File: config.mk
export PLATFORM = asap7
export DESIGN_NAME = mem_master
export DESIGN_NICKNAME = d
export VERILOG_FILES = /design/src/rtl/mem_master.sv
export SDC_FILE = /design/constraint.sdc
export NUM_CORES = 1
export LEC_CHECK = 0
export BUFFER_PORTS_ARGS = -buffer_cell BUFx4_ASAP7_75t_R
export CORE_ASPECT_RATIO = 2
export CORE_UTILIZATION = 35
export CORNER = WC
export DETAILED_ROUTE_END_ITERATION = 8
export PLACE_DENSITY_LB_ADDON = 0.15
export SYNTH_ARGS = -nofsm -noshare
export SYNTH_HDL_FRONTEND = slang
export SYNTH_SLANG_ARGS = --single-unit
File: constraint.sdc
# times in ps, capacitances in fF
create_clock -name clk -period 1363 [get_ports clk]
set_clock_uncertainty 10 [all_clocks]
set_input_delay 136.3 -clock clk [delete_from_list [all_inputs] [get_ports clk]]
set_output_delay 136.3 -clock clk [all_outputs]
set_load 3 [all_outputs]
File: src/rtl/mem_master.sv
// mem_master: burst initiator driving a single-port word memory (async read, falling-edge write)
module mem_master #(
  parameter int BITS_DATA = 32,
  parameter int BITS_ADDR = 16,
  parameter int BITS_LEN  = 4
) (
  input  logic                 clk,
  input  logic                 rst_n,
  input  logic                 req_valid,
  output logic                 req_ready,
  input  logic                 req_write,
  input  logic [BITS_ADDR-1:0] req_addr,
  input  logic [BITS_LEN-1:0]  req_len,
  input  logic                 wr_valid,
  output logic                 wr_ready,
  input  logic [BITS_DATA-1:0] wr_data,
  output logic                 rsp_valid,
  input  logic                 rsp_ready,
  output logic [BITS_DATA-1:0] rsp_data,
  output logic                 rsp_last,
  output logic                 done,
  output logic [BITS_ADDR-1:0] mem_address,
  output logic                 mem_write,
  output logic [BITS_DATA-1:0] mem_data_in,
  input  logic [BITS_DATA-1:0] mem_data_out
);
  localparam logic [1:0] IDLE = 2'd0;
  localparam logic [1:0] RD   = 2'd1;
  localparam logic [1:0] WR   = 2'd2;

  logic [1:0]           state_q, state_d;
  logic [BITS_LEN-1:0]  cnt_q, cnt_d;
  logic [BITS_ADDR-1:0] ptr_q, ptr_d;
  logic [BITS_ADDR-1:0] mem_address_q, mem_address_d;
  logic [BITS_DATA-1:0] mem_data_in_q, mem_data_in_d;
  logic                 mem_write_q, mem_write_d;
  logic                 done_q, done_d;

  assign req_ready   = state_q == IDLE;
  assign rsp_valid   = state_q == RD;
  assign wr_ready    = state_q == WR;
  assign rsp_last    = (state_q == RD) && (cnt_q == '0);
  assign rsp_data    = mem_data_out;
  assign done        = done_q;
  assign mem_address = mem_address_q;
  assign mem_write   = mem_write_q;
  assign mem_data_in = mem_data_in_q;

  // next-state: accept requests, step read address on consume, register one write per accepted beat
  always_comb begin
    state_d       = state_q;
    cnt_d         = cnt_q;
    ptr_d         = ptr_q;
    mem_address_d = mem_address_q;
    mem_data_in_d = mem_data_in_q;
    mem_write_d   = 1'b0;
    done_d        = 1'b0;
    case (state_q)
      IDLE: if (req_valid) begin
        cnt_d = req_len;
        if (req_write) begin
          ptr_d   = req_addr;
          state_d = WR;
        end else begin
          mem_address_d = req_addr;
          state_d       = RD;
        end
      end
      RD: if (rsp_ready) begin
        if (cnt_q == '0) begin
          state_d = IDLE;
        end else begin
          mem_address_d = mem_address_q + BITS_ADDR'(1);
          cnt_d         = cnt_q - BITS_LEN'(1);
        end
      end
      WR: if (wr_valid) begin
        mem_address_d = ptr_q;
        mem_data_in_d = wr_data;
        mem_write_d   = 1'b1;
        ptr_d         = ptr_q + BITS_ADDR'(1);
        cnt_d         = cnt_q - BITS_LEN'(1);
        if (cnt_q == '0) begin
          state_d = IDLE;
          done_d  = 1'b1;
        end
      end
      default: state_d = IDLE;
    endcase
  end

  // state registers; async reset drops mem_write at once so no write lands after assertion
  always_ff @(posedge clk or negedge rst_n) begin
    if (!rst_n) begin
      state_q       <= IDLE;
      cnt_q         <= '0;
      ptr_q         <= '0;
      mem_address_q <= '0;
      mem_data_in_q <= '0;
      mem_write_q   <= 1'b0;
      done_q        <= 1'b0;
    end else begin
      state_q       <= state_d;
      cnt_q         <= cnt_d;
      ptr_q         <= ptr_d;
      mem_address_q <= mem_address_d;
      mem_data_in_q <= mem_data_in_d;
      mem_write_q   <= mem_write_d;
      done_q        <= done_d;
    end
  end
endmodule

# Yosys cells after proc, flatten, opt, wreduce, memory -nomap -nowiden
# Cells that the tools add are included.
# totals
wordCells	54
inputBits	90
regBits	72
output_inout_bits	86
# op_classes
mux	26
n_eq_ne	8
addsub	3
reduce_logical	10
# op_table
cell	count
2-to-1 mux 16 bit	8
case mux 16 bit (3 select lines)	1
adder 16 x 1 -> 16 bit, second input constant	2
case mux 16 bit (2 select lines)	1
2-to-1 mux 4 bit	4
case mux 4 bit (3 select lines)	1
2-to-1 mux 2 bit	5
inequality test 2 bit, second input constant	4
case mux 2 bit (3 select lines)	1
AND reduction 6 bit	1
2-to-1 mux 1 bit	5
AND reduction 5 bit	1
zero test 4 bit	1
inequality test 2 x 1 -> 1 bit, second input constant	2
AND reduction 4 bit	1
subtractor 4 x 1 -> 4 bit, second input constant	1
AND reduction 3 bit	1
nonzero test 3 bit	1
== test 2 x 1 -> 1 bit, second input constant	1
== test 2 bit, second input constant	1
zero test 2 bit	1
AND reduction 2 bit	1
nonzero test 2 bit	1
logical AND 1 bit	1

# Logic depth before layout (Yosys ltp)
# Gate-level depths: netlist of the first run.
# logic_depth
word_depth	4
ltp_mapped	9
ltp_nobuf	8

# Worst setup path after synthesis of the first run
# No wires, ideal clock.
# synth_path
path_kind	reg2reg
from	reg ptr_q[0]
to	reg ptr_q[15]
setup_ps	34.2
slack_ps	887.7
t_arrival_ps	431.0
path_buffers	1
required_time_ps	1318.8
period_less_slack_ps	475.3
path_stages_with_launch	7
cell_sequence	DFFASRHQNx1 BUFx6f OR4x2 OR4x1 OR5x1 OAI22x1 AO22x2
# synth_via
elab_chain_cells	3
# synth_rtl
element	line_no	text
start, declared	33	logic [BITS_ADDR-1:0] ptr_q, ptr_d;
start signal, assigned	105	ptr_q <= ptr_d;
adder 16 x 1 -> 16 bit	81	ptr_d = ptr_q + BITS_ADDR'(1);
2-to-1 mux 16 bit	77	WR: if (wr_valid) begin
case mux 16 bit (2 select lines)	58	case (state_q)
# No other way between the ends. The select of a mux whose other input is x is not followed.
# A chain may end at the register's enable or synchronous reset.

# Final worst setup path of the first run
# layout_path
from	reg state_q[1]
to	out wr_ready
# layout_via
elab_chain_cells	1
# layout_rtl
element	line_no	text
start, declared	31	logic [1:0] state_q, state_d;
start signal, assigned	103	state_q <= state_d;
== test 2 bit	41	assign wr_ready = state_q == WR;
end, declared	15	output logic wr_ready,
# No other way between the ends.

==> metrics.md, run 1 <==
| Metric | Value |
|---|---|
| Avg WL per Cell | 2.031 um |
| Top cells by count, synth | DFFASRHQNx1 (72), INVx1 (71), BUFx2 (62), AO21x1 (59), NOR2x1 (38) |
| Final core utilization | 0.4394 |
| Post-Synthesis Cells | 527 |
| YS warnings | 1 |
| Clk pwr share | 0.098 |
| Post-CTS setup buffer count | 0 |
| R2R cell count | 9 |
| Worst Setup Start Kind | register |
| Part of the power in registers | 0.317 |
| CP top delay family | buffers and inverters |
| Clock transition at the registers of the reported paths | between 30 and 40 ps |
| Die H | between 20 and 25 um |
| DR WL M3 | 893 um |
| Setup TNS | 0 ps |
| Top FF cell, synth | DFFASRHQNx1 |
| CP startpoint | state_q[1] |
| Max_cap viols | 0 |
| Std-Cell Core Area | 191.1 um^2 |
| Syn Area/Cell | 0.1293 um^2 |
| Num Clock Sinks | 72 |
| Post-synth top area share | 0.4004 |
| Top-count cell post-synth | DFFASRHQNx1 |
| FMAX | 1.131 GHz |
| Status | finished clean |
| DRT iter0 DRCs | 144 |
| Int Pwr | 200.0 uW |
| Seq/Total Area, Yosys | 0.4004 |
| CTS tree | built |
| Total number of vias | around 5,300 |
| Post-cts resize count | 0 |
| Final nets | 749 |
| Post-synth top area cell | DFFASRHQNx1 |
| Worst skew pair latency | 94 ps |
| Simple-Gate Fraction of Synth Area | 0.1837 |
| Wire length on M4 | 136 um |
| Vias per cell | 6.531 |
| GP Congestion | 0.5236 |
| Combinational power share | 0.585 |
| First-pass GRT wire length | 2583 um |
| Compound-Gate Fraction of Synth Area | 0.2860 |
| Vias in the first global route | about 5,100 |
| Drt drc | 0 |
| Detailed placer's ending HPWL | approximately 1300 um |
| Lkg Pwr | 770.5 nW |
| Placed Instances | between 700 and 800 |
| Placed cell area | 82.20 um^2 |
| Cell area after synthesis | 68.16 um^2 |
| Ant diodes | 0 |
| Finished Layout Cells | 808 |
| Main combinational cell family by area after synthesis | compound AO/OA/AOI/OAI gates |
| Final ANT Viol Nets | 0 |
| Root Driver | BUFx4 |
| Worst-Margin Slew | about 250 ps |
| Number of port buffers | between 100 and 150 |
| Slowest Stage Delay on Critical Path | 131 ps |
| Drt pass-1 iters | 4 |
| Synth Register Bits | 72 |
| R2R Path Start | state_q[0] |
| Worst Path Required | ~1200 ps |
| Minimum clock period | approximately 880 ps |
| Total Wirelength | 1641 um |
| Netlist cell types | 36 |
| Rel. slew slack | 0.2178 |
| WS Path Type | reg2out |
| Hold_buf cts | 0 |
| Max VDD drop | 1.119 mV |
| Final Hold Fails | 0 |
| Power Density | between 4000 and 5000 nW/um^2 |
| Initial core utilization | 0.3568 |
| Async SR Flop Fraction | 1.000 |
| Rows | 72 |
| Full die area | 257.9 um^2 |
| CP Max Fanout | 23 |
| Chain of cells forming the critical path | BUFx2, INVx1, NAND2x1, BUFx2, INVx1, BUFx4 |
| Hold crit path type | in2async |
| RSZ-0062 raised after global routing | false |
| Worst R2R Setup Slack | 542 ps |
| Overflow after GRT | 0 |
| Clk buf depth | 2 |
| Fin. max-slew vios | 0 |
| Critical-path top delay cell | INVx1 |
| Fin crit share | 0.6489 |
| Wire length on M2 | 536 um |
| Nature of the critical path endpoint | output port |
| Switching Share | 0.4240 |
| Adder-cell share of the synthesized area | 0 |
| Switching power | 147.8 uW |
| IO Count | 176 |
| Total GRT Usage | 0.07816 |
| Share of layout cells above drive strength 1 | 0.3072 |
| H-tree level count | 3 |
| Largest net degree at the start of global routing | 68 |
| Main area contributors after synthesis | DFFASRHQNx1 (40%), AO21x1 (7.6%), BUFx2 (6.6%) |
| Hold WS | 46.72 ps |
| Worst Path Arrival | around 740 ps |
| Final instance area | 83.95 um^2 |
| Post-synthesis xor/xnor area fraction | 0.007059 |
| DIE WIDTH | 11.87 um |
| Critical path buffers and inverters | 5 |
| Number of setup violations in the final report | 0 |
| Cts bufs inserted | 9 |
| Synth-to-Final Area Change | 23.16% |
| Reg2Reg Capture Point | mem_address[4] |
==> metal layers <==
metal	vias to the layer above	share of wire	GRT usage
M1	1963	-	-
M2	2910	0.33	0.1466
M3	280	0.54	0.1757
M4	102	0.083	0.02346
M5	22	0.043	0.02956
M6	0	0.0024	0.003572
M7	-	0	0
==> through the flow <==
| stage | worst slack [ps] | power (mW) |
|---|---|---|
| 2_1_floorplan | 887.7 | 0.2684 |
| 3_3_place_gp | 579.5 | 0.3140 |
| 3_5_place_dp | 562.9 | 0.3160 |
| 4_1_cts | 468.6 | 0.3504 |
| 5_1_grt | 435.5 | 0.3632 |
| 6_report | 478.5 | 0.3485 |
==> sequential cells by signal, summed over array words and instances (netlist names) <==
name and count:
cnt_q 4, done 1, mem_address 16, mem_data_in 32, mem_write 1, ptr_q 16, state_q 2
==> placed cells by master, fill, tap and decap left out, drive strengths merged <==
| cell | instances |
|---|---|
| AND5 | 1 |
| AOI21 | 15 |
| XNOR2 | 3 |
| OR2 | 2 |
| INV | 75 |
| TIEHI | 72 |
| OAI22 | 15 |
| OAI21 | 12 |
| NOR2 | 38 |
| NOR3 | 3 |
| OA211 | 28 |
| AO22 | 9 |
| AOI22 | 2 |
| AOI211 | 4 |
| AO221 | 3 |
| BUF | 131 |
| AO21 | 59 |
| NAND3 | 1 |
| AND4 | 1 |
| DFFASRHQN | 72 |
| AO32 | 2 |
| OA31 | 1 |
| OR3 | 21 |
| AND3 | 13 |
| OA21 | 26 |
| NAND2 | 32 |
| OR5 | 4 |
| OR4 | 14 |
| AND2 | 5 |
==> logic make-up (layout without fill, tap and decap cells) <==
| kind of cell | Yosys count | after routing |
|---|---|---|
| AOI/OAI and AO/OA | 176 | 176 |
| xor gates and xnor gates | 3 | 3 |
| buffers and inverters | 140 | 206 |
| DFF | 72 | 72 |
| other | 1 | 72 |
| and+or+nand+nor | 135 | 135 |
==> cell type report <==
cell class | count | area (um^2)
Clock inverter | 3 | 0.2770
Fill cell | 1021 | 107.1
Tap cell | 144 | 4.199
Tie cell | 72 | 3.149
Timing Repair Buffer | 118 | 11.88
Sequential cell | 72 | 27.29
Inverter | 72 | 3.178
Multi-Input combinational cell | 314 | 32.50
Clock buffer | 13 | 1.473
==> power by group through the flow <==
stage | Clock, mW | Combinational [mW] | Sequential [mW]
floorplan | 0 | 0.163 | 0.106
global placement | 0 | 0.203 | 0.111
detailed placement | 0 | 0.204 | 0.112
CTS | 0.0353 | 0.205 | 0.110
global route | 0.0370 | 0.214 | 0.112
finish | 0.0342 | 0.204 | 0.110
==> how the worst max path moves through the flow <==
stage                     endpoint  slack, ps  cells past startpoint
detailed placement  mem_address[4]        563                      9
floorplan                ptr_q[15]        888                      6
finish                    wr_ready        479                      6
global placement    mem_address[4]        579                      9
global route              wr_ready        435                      6
CTS                       wr_ready        469                      6
No activity file was read; power rests on OpenSTA's default activity.
==> run 2: changes to the inputs <==
--- a/config.mk
+++ b/config.mk
@@ -5,6 +5,7 @@
 export SDC_FILE = /design/constraint.sdc
 export NUM_CORES = 1
 export LEC_CHECK = 0
+export ABC_AREA = 1
 export BUFFER_PORTS_ARGS = -buffer_cell BUFx4_ASAP7_75t_R
 export CORE_ASPECT_RATIO = 2
 export CORE_UTILIZATION = 35
==> constraint.sdc (replaced) <==
# times in ps, capacitances in fF
create_clock -name clk -period 850 [get_ports clk]
set_clock_uncertainty 10 [all_clocks]
set_input_delay 85 -clock clk [delete_from_list [all_inputs] [get_ports clk]]
set_output_delay 85 -clock clk [all_outputs]
set_load 3 [all_outputs]
==> metrics.md, run 2 <==
| Metric | Value |
|---|---|
| Status | finished clean (unchanged) |
| Ant diodes | 0 (unchanged) |
| Most common cell after layout, fill and taps aside | BUFx4 (unchanged) |
| Vias in the first global route | 5,270 (was 5,083) |
| Fin. max-slew vios | 0 (unchanged) |
| Adder-cell share of the synthesized area | 0 (unchanged) |
| Levels on crit path | 4 (was 6) |
| Power Density | 6451 nW/um^2 (was 4151 nW/um^2) |
| Int Pwr | 324.0 uW (was 200.0 uW) |
| Cts bufs inserted | 9 (unchanged) |
| Main area contributors after synthesis | DFFASRHQNx1 (36%), NOR2x1 (11%), NAND2x1 (7.3%) (was DFFASRHQNx1 (40%), AO21x1 (7.6%), BUFx2 (6.6%)) |
| Vias per cell | 5.712 (was 6.531) |
| Main combinational cell family by area after synthesis | simple AND/OR/NAND/NOR gates (was compound AO/OA/AOI/OAI gates) |
| Initial core utilization | 0.3543 (was 0.3568) |
| Post-cts resize count | 0 (unchanged) |
| Max reg flops | 32 (unchanged) |
| Rel. slew slack | 0.3443 (was 0.2178) |
| Minimum clock period | 649.5 ps |
| Compound-Gate Fraction of Synth Area | 0.2143 (was 0.2860) |
| Part of the power in registers | 0.299 (was 0.317) |
| Seq/Total Area, Yosys | 0.3640 (was 0.4004) |
| Number of setup violations in the final report | 0 (unchanged) |
| Chain of cells forming the critical path | NOR2x2, INVx4, NOR2x2, BUFx4 (was BUFx2, INVx1, NAND2x1, BUFx2, INVx1, BUFx4) |
| Root Driver | BUFx4 (unchanged) |
| CP startpoint | state_q[0] (was state_q[1]) |
| Share of layout cells above drive strength 1 | 0.2872 (was 0.3072) |
| Worst Path Required | 755 ps (was 1217 ps) |
| CP Max Fanout | 14 (was 23) |
| WS Path Type | reg2out (unchanged) |
| FMAX | 1.540 GHz |
| R2R Path Start | state_q[0] (unchanged) |
| DRT iter0 DRCs | 58 (was 144) |
| Async SR Flop Fraction | 1.000 (unchanged) |
| Drt drc | 0 (unchanged) |
| Top FF cell, synth | DFFASRHQNx1 (unchanged) |
| Clock transition at the registers of the reported paths | 37 ps (was 36 ps) |
| Clk buf depth | 2 (unchanged) |
| Worst R2R Setup Slack | 247 ps (was 542 ps) |
| Switching Share | 0.4480 (was 0.4240) |
| Max VDD drop | 1.882 mV (was 1.119 mV) |
| Largest net degree at the start of global routing | 47 (was 68) |
| CTS tree | built (unchanged) |
| Full die area | 280.3 um^2 (was 257.9 um^2) |
| Avg WL per Cell | 1.847 um (was 2.031 um) |
| Drt pass-1 iters | 4 (unchanged) |
| First-pass GRT wire length | 2620 um (was 2583 um) |
| Post-synth top area cell | DFFASRHQNx1 (unchanged) |
| Wire length on M4 | 113 um (was 136 um) |
| Placed Instances | 881 (was 792) |
| Num Clock Sinks | 72 (unchanged) |
| Rows | 76 (was 72) |
| Worst Path Arrival | 554 ps (was 738 ps) |
| Synth Register Bits | 72 (unchanged) |
| Cell area after synthesis | 74.99 um^2 (was 68.16 um^2) |
| DR WL M3 | 920 um (was 893 um) |
| Setup TNS | 0 ps (unchanged) |
| Number of port buffers | 111 (unchanged) |
| Post-CTS setup buffer count | 0 (unchanged) |
| Fin crit share | 0.7641 |
| Total Wirelength | 1657 um (was 1641 um) |
| Combinational power share | 0.600 (was 0.585) |
| Slowest Stage Delay on Critical Path | 179 ps (was 131 ps) |
| Hold crit path type | in2async (unchanged) |
| Post-synth top area share | 0.3640 (was 0.4004) |
| Crit path top cell by count | NOR2x2 |
| Overflow after GRT | 0 (unchanged) |
| Final ANT Viol Nets | 0 (unchanged) |
| Netlist cell types | 32 (was 36) |
| YS warnings | 1 (unchanged) |
| Max_cap viols | 0 (unchanged) |
| Total GRT Usage | 0.07514 (was 0.07816) |
| Switching power | 263.7 uW (was 147.8 uW) |
| Lkg Pwr | 863.5 nW (was 770.5 nW) |
| Die H | 22.70 um (was 21.73 um) |
| CP endpoint | rsp_last (was wr_ready) |
| Critical-path top delay cell | DFFASRHQNx1 (was INVx1) |
| Synth-to-Final Area Change | 21.66% (was 23.16%) |
| Simple-Gate Fraction of Synth Area | 0.2800 (was 0.1837) |
| CP top delay family | flip-flops (was buffers and inverters) |
| Top cells by count, synth | NOR2x1 (92), INVx1 (87), DFFASRHQNx1 (72), NAND2x1 (63), AO21x1 (47) (was DFFASRHQNx1 (72), INVx1 (71), BUFx2 (62), AO21x1 (59), NOR2x1 (38)) |
| GP Congestion | 0.5222 (was 0.5236) |
| Post-Synthesis Cells | 593 (was 527) |
| Most frequent cells in the layout | BUFx4 (120), NOR2x1 (92), INVx1 (87), DFFASRHQNx1 (72), TIEHIx1 (72) (was BUFx4 (120), DFFASRHQNx1 (72), TIEHIx1 (72), INVx1 (70), AO21x1 (59)) |
| Clk pwr share | 0.100 (was 0.098) |
| Total number of vias | 5,124 (was 5,277) |
| Syn Area/Cell | 0.1265 um^2 (was 0.1293 um^2) |
| Hold_buf cts | 0 (unchanged) |
| Nature of the critical path endpoint | output port (unchanged) |
| Std-Cell Core Area | 211.6 um^2 (was 191.1 um^2) |
| Final nets | 830 (was 749) |
| Top-count cell post-synth | NOR2x1 (was DFFASRHQNx1) |
| RSZ-0062 raised after global routing | false (unchanged) |
| IO Count | 176 (unchanged) |
| Worst-Margin Slew | 209.8 ps (was 250.3 ps) |
| Detailed placer's ending HPWL | 1341 um (was 1291 um) |
| H-tree level count | 3 (unchanged) |
| Final Hold Fails | 0 (unchanged) |
| Critical path buffers and inverters | 2 (was 5) |
| Post-synthesis xor/xnor area fraction | 0.01711 (was 0.007059) |
| Reg2Reg Capture Point | mem_address[1] (was mem_address[4]) |
| Worst Setup Start Kind | register (unchanged) |
| DIE WIDTH | 12.35 um (was 11.87 um) |
| Wire length on M2 | 544 um (was 536 um) |
| R2R cell count | 6 (was 9) |
| Worst skew pair latency | 96 ps (was 94 ps) |
| Finished Layout Cells | 897 (was 808) |
-- run 2: changes by cell type after synthesis, moves of 18 or more --
cell / delta
NOR2x1: +54
BUFx2: -27
OAI21x1: +18
NAND2x1: +31
AND2x2: +18
AOI21x1: +24
OA211x2: -28
-- run 2: how the worst min path moves through the flow --
| stage | cells after the start | slack [ps] | from | end |
|---|---|---|---|---|
| after floorplan | 0 | 47 | rst_n | cnt_q[0] |
| after global placement | 1 | 94 | ptr_q[5] | ptr_q[5] |
| after detailed placement | 1 | 94 | ptr_q[5] | ptr_q[5] |
| after CTS | 1 | 6 | rst_n | mem_data_in[30] |
| after global routing | 1 | 0.6 | rst_n | mem_data_in[30] |
| final | 1 | 6 | rst_n | mem_data_in[30] |
-- run 2: power groups by stage --
stage	logic, mW	registers (mW)	clock network [mW]
global route	0.373	0.179	0.0639
global placement	0.354	0.178	0
floorplan	0.296	0.170	0
CTS	0.357	0.176	0.0613
detailed placement	0.356	0.179	0
finish	0.353	0.176	0.0591
-- run 2: worst reg2reg max path: cells and delay by family, from the launching register on --
kind | cells | stage delay, ps
AO/OA/AOI/OAI | 1 | 22
buffers and inverters | 1 | 87
flip-flops | 1 | 179
AND/OR/NAND/NOR | 4 | 298
-- run 2: metal layers --
layer,up-vias,part of all wire,GRT usage
M7,-,0,0
M6,0,0.0024,0.002518
M5,18,0.045,0.02929
M4,101,0.068,0.02391
M3,225,0.56,0.1727
M2,2741,0.33,0.1354
M1,2039,-,-
-- run 2: per-stage QoR --
step,instance area (um^2),power [mW],worst slack [ps],util,hold WS [ps]
floorplan,78.09,0.4666,453.5,-,46.75
global placement,89.29,0.5315,260.6,0.4219,94.47
detailed placement,89.29,0.5348,252.9,0.4219,94.48
CTS,91.23,0.5950,192.0,0.4310,6.048
global route,91.23,0.6162,172.7,0.4310,0.5624
finish,91.23,0.5885,200.5,0.4310,6.465
-- run 2: area by class of cell --
type | instances | area, um^2
Timing Repair Buffer | 117 | 11.88
Clock inverter | 3 | 0.2333
Multi-Input combinational cell | 376 | 38.35
Inverter | 92 | 4.184
Tap cell | 152 | 4.432
Tie cell | 72 | 3.149
Clock buffer | 13 | 1.706
Fill cell | 1136 | 120.4
Sequential cell | 72 | 27.29
-- run 2: kinds of logic (layout without fill, tap and decap cells) --
kind of cell,count (synthesis),count (layout)
and+or+nand+nor,218,218
AOI/OAI and AO/OA,150,150
buffers and inverters,144,225
other,1,72
xor gates and xnor gates,8,8
DFF,72,72
==> run 3: changes to the inputs <==
==> constraint.sdc (replaced) <==
# times in ps, capacitances in fF
create_clock -name clk -period 640 [get_ports clk]
set_clock_uncertainty 10 [all_clocks]
set_input_delay 64 -clock clk [delete_from_list [all_inputs] [get_ports clk]]
set_output_delay 64 -clock clk [all_outputs]
set_load 3 [all_outputs]
==> metrics.md, run 3 (synthesized netlist as in run 2, its figures left out) <==
| Metric | Value |
|---|---|
| Status | finished clean (unchanged) |
| Drt pass-1 iters | 2 (was 4) |
| Rows | 76 (unchanged) |
| CTS tree | built (unchanged) |
| Final Hold Fails | 0 (unchanged) |
| Largest net degree at the start of global routing | 57 (was 47) |
| R2R Path Start | state_q[1] (was state_q[0]) |
| Clk buf depth | 2 (unchanged) |
| Initial core utilization | 0.3543 (unchanged) |
| Placed cell area | 89.65 um^2 (was 89.29 um^2) |
| Fin. max-slew vios | 0 (unchanged) |
| Worst Path Required | 566 ps (was 755 ps) |
| Pre-CTS WS | 89.53 ps (was 252.9 ps) |
| DRT iter0 DRCs | 63 (was 58) |
| Critical-path top delay cell | DFFASRHQNx1 (unchanged) |
| Final core utilization | 0.4472 (was 0.4310) |
| Worst Setup Start Kind | register (unchanged) |
| Total Wirelength | 1669 um (was 1657 um) |
| Full die area | 280.3 um^2 (unchanged) |
| Nature of the critical path endpoint | output port (unchanged) |
| FMAX | 1.647 GHz |
| Fin crit share | 0.9485 |
| Total number of vias | 5,358 (was 5,124) |
| Chain of cells forming the critical path | NOR2x2, INVx4, NOR2x2, BUFx4 (unchanged) |
| Share of layout cells above drive strength 1 | 0.3270 (was 0.2872) |
| Cts bufs inserted | 9 (unchanged) |
| Post-cts resize count | 0 (unchanged) |
| CP top delay family | flip-flops (unchanged) |
| Clock transition at the registers of the reported paths | 37 ps (about the same) |
| IO Count | 176 (unchanged) |
| Ant diodes | 0 (unchanged) |
| RSZ-0062 raised after global routing | false (unchanged) |
| Max reg flops | 32 (unchanged) |
| Num Clock Sinks | 72 (unchanged) |
| Critical path buffers and inverters | 2 (unchanged) |
| Detailed placer's ending HPWL | 1342 um (was 1341 um) |
| Placed Instances | 885 (was 881) |
| Root Driver | BUFx4 (unchanged) |
| Slowest Stage Delay on Critical Path | 164 ps (was 179 ps) |
| Finished Layout Cells | 941 (was 897) |
| Number of port buffers | 111 (unchanged) |
| Wire length on M4 | 119 um (was 113 um) |
| Synth-to-Final Area Change | 26.23% (was 21.66%) |
| Die H | 22.70 um (unchanged) |
| Final ANT Viol Nets | 0 (unchanged) |
| Std-Cell Core Area | 211.6 um^2 (unchanged) |
| H-tree level count | 3 (unchanged) |
| Tot Pwr | 793.0 uW (was 588.5 uW) |
| Final nets | 874 (was 830) |
| Lkg Pwr | 911.7 nW (was 863.5 nW) |
| Final setup margin | 32.95 ps (was 200.5 ps) |
| Vias per cell | 5.694 (was 5.712) |
| Setup TNS | 0 ps (unchanged) |
| Avg WL per Cell | 1.774 um (was 1.847 um) |
| Drt drc | 0 (unchanged) |
| First-pass GRT wire length | 2639 um (was 2620 um) |
| Rel. slew slack | 0.3152 (was 0.3443) |
| DR WL M3 | 920 um (unchanged) |
| Crit path top cell by count | NOR2x2 (unchanged) |
| Hold crit path type | in2async (unchanged) |
| WS Path Type | reg2out (unchanged) |
| Hold WS | 9.294 ps (was 6.465 ps) |
| Worst-Margin Slew | 219.1 ps (was 209.8 ps) |
| Total GRT Usage | 0.07511 (was 0.07514) |
| CP Max Fanout | 14 (unchanged) |
| Worst skew pair latency | 96 ps (about the same) |
| Max_cap viols | 0 (unchanged) |
| Hold_buf cts | 39 (was 0) |
| Vias in the first global route | 5,347 (was 5,270) |
| Most common cell after layout, fill and taps aside | BUFx4 (unchanged) |
| Number of setup violations in the final report | 0 (unchanged) |
| Top Layer Used | M6 (unchanged) |
| Final instance area | 94.65 um^2 (was 91.23 um^2) |
| GP Congestion | 0.5149 (was 0.5222) |
| Post-CTS setup buffer count | 0 (unchanged) |
| Overflow after GRT | 0 (unchanged) |
| Most frequent cells in the layout | BUFx4 (120), NOR2x1 (92), INVx1 (87), DFFASRHQNx1 (72), TIEHIx1 (72) (unchanged) |
| Power Density | 8378 nW/um^2 (was 6451 nW/um^2) |
| Max VDD drop | 2.616 mV (was 1.882 mV) |
| Final-layout fill cell count | 1,120 (was 1,136) |
| DIE WIDTH | 12.35 um (unchanged) |
| CP startpoint | state_q[0] (unchanged) |
| Worst Path Arrival | 533 ps (was 554 ps) |
| Wire length on M2 | 556 um (was 544 um) |
| Minimum clock period | a little over 600 ps |
==> run 3: worst register-to-register path, stage delays in order (launching register included) <==
cell,delay [ps]
DFFASRHQNx1,163
INVx4,46
NOR2x2,77
NAND3x2,34
NAND3x1,40
BUFx3,86
NAND2x1,43
OAI21x1,18
==> run 3: layout make-up <==
type / count / area, um^2 / share of cell area
multi-input combinational: 376 / 38.35 / 0.4051
tie: 72 / 3.149 / 0.03327
timing repair buffer: 161 / 15.16 / 0.1602
tap: 152 / 4.432 / 0.04683
clock inverter: 2 / 0.1750 / 0.001848
clock buffer: 14 / 1.910 / 0.02018
inverter: 92 / 4.184 / 0.04421
sequential: 72 / 27.29 / 0.2884
==> run 3: worst paths after layout <==
| kind | slack, ps | end | cells after the start |
|---|---|---|---|
| worst max-delay path | 33 | rsp_last | 4 |
| worst min-delay path | 9 | mem_data_in[30] | 2 |
| worst max register to register | 88 | mem_address[6] | 7 |
| worst min register to register | 94 | ptr_q[5] | 1 |
| max in group asynchronous | 426 | mem_data_in[23] | 3 |
| min in group clk | 14 | state_q[0] | 4 |
==> run 3: per-layer routing <==
layer	track usage	up-vias
M1	-	2127
M2	0.1385	2902
M3	0.1723	217
M4	0.02535	96
M5	0.02496	16
M6	0.002518	0
M7	0	-
==> run 3: where the power goes <==
part           switching, mW  internal [mW]
Sequential            0.0546          0.178
Clock                 0.0381         0.0455
Combinational          0.260          0.215
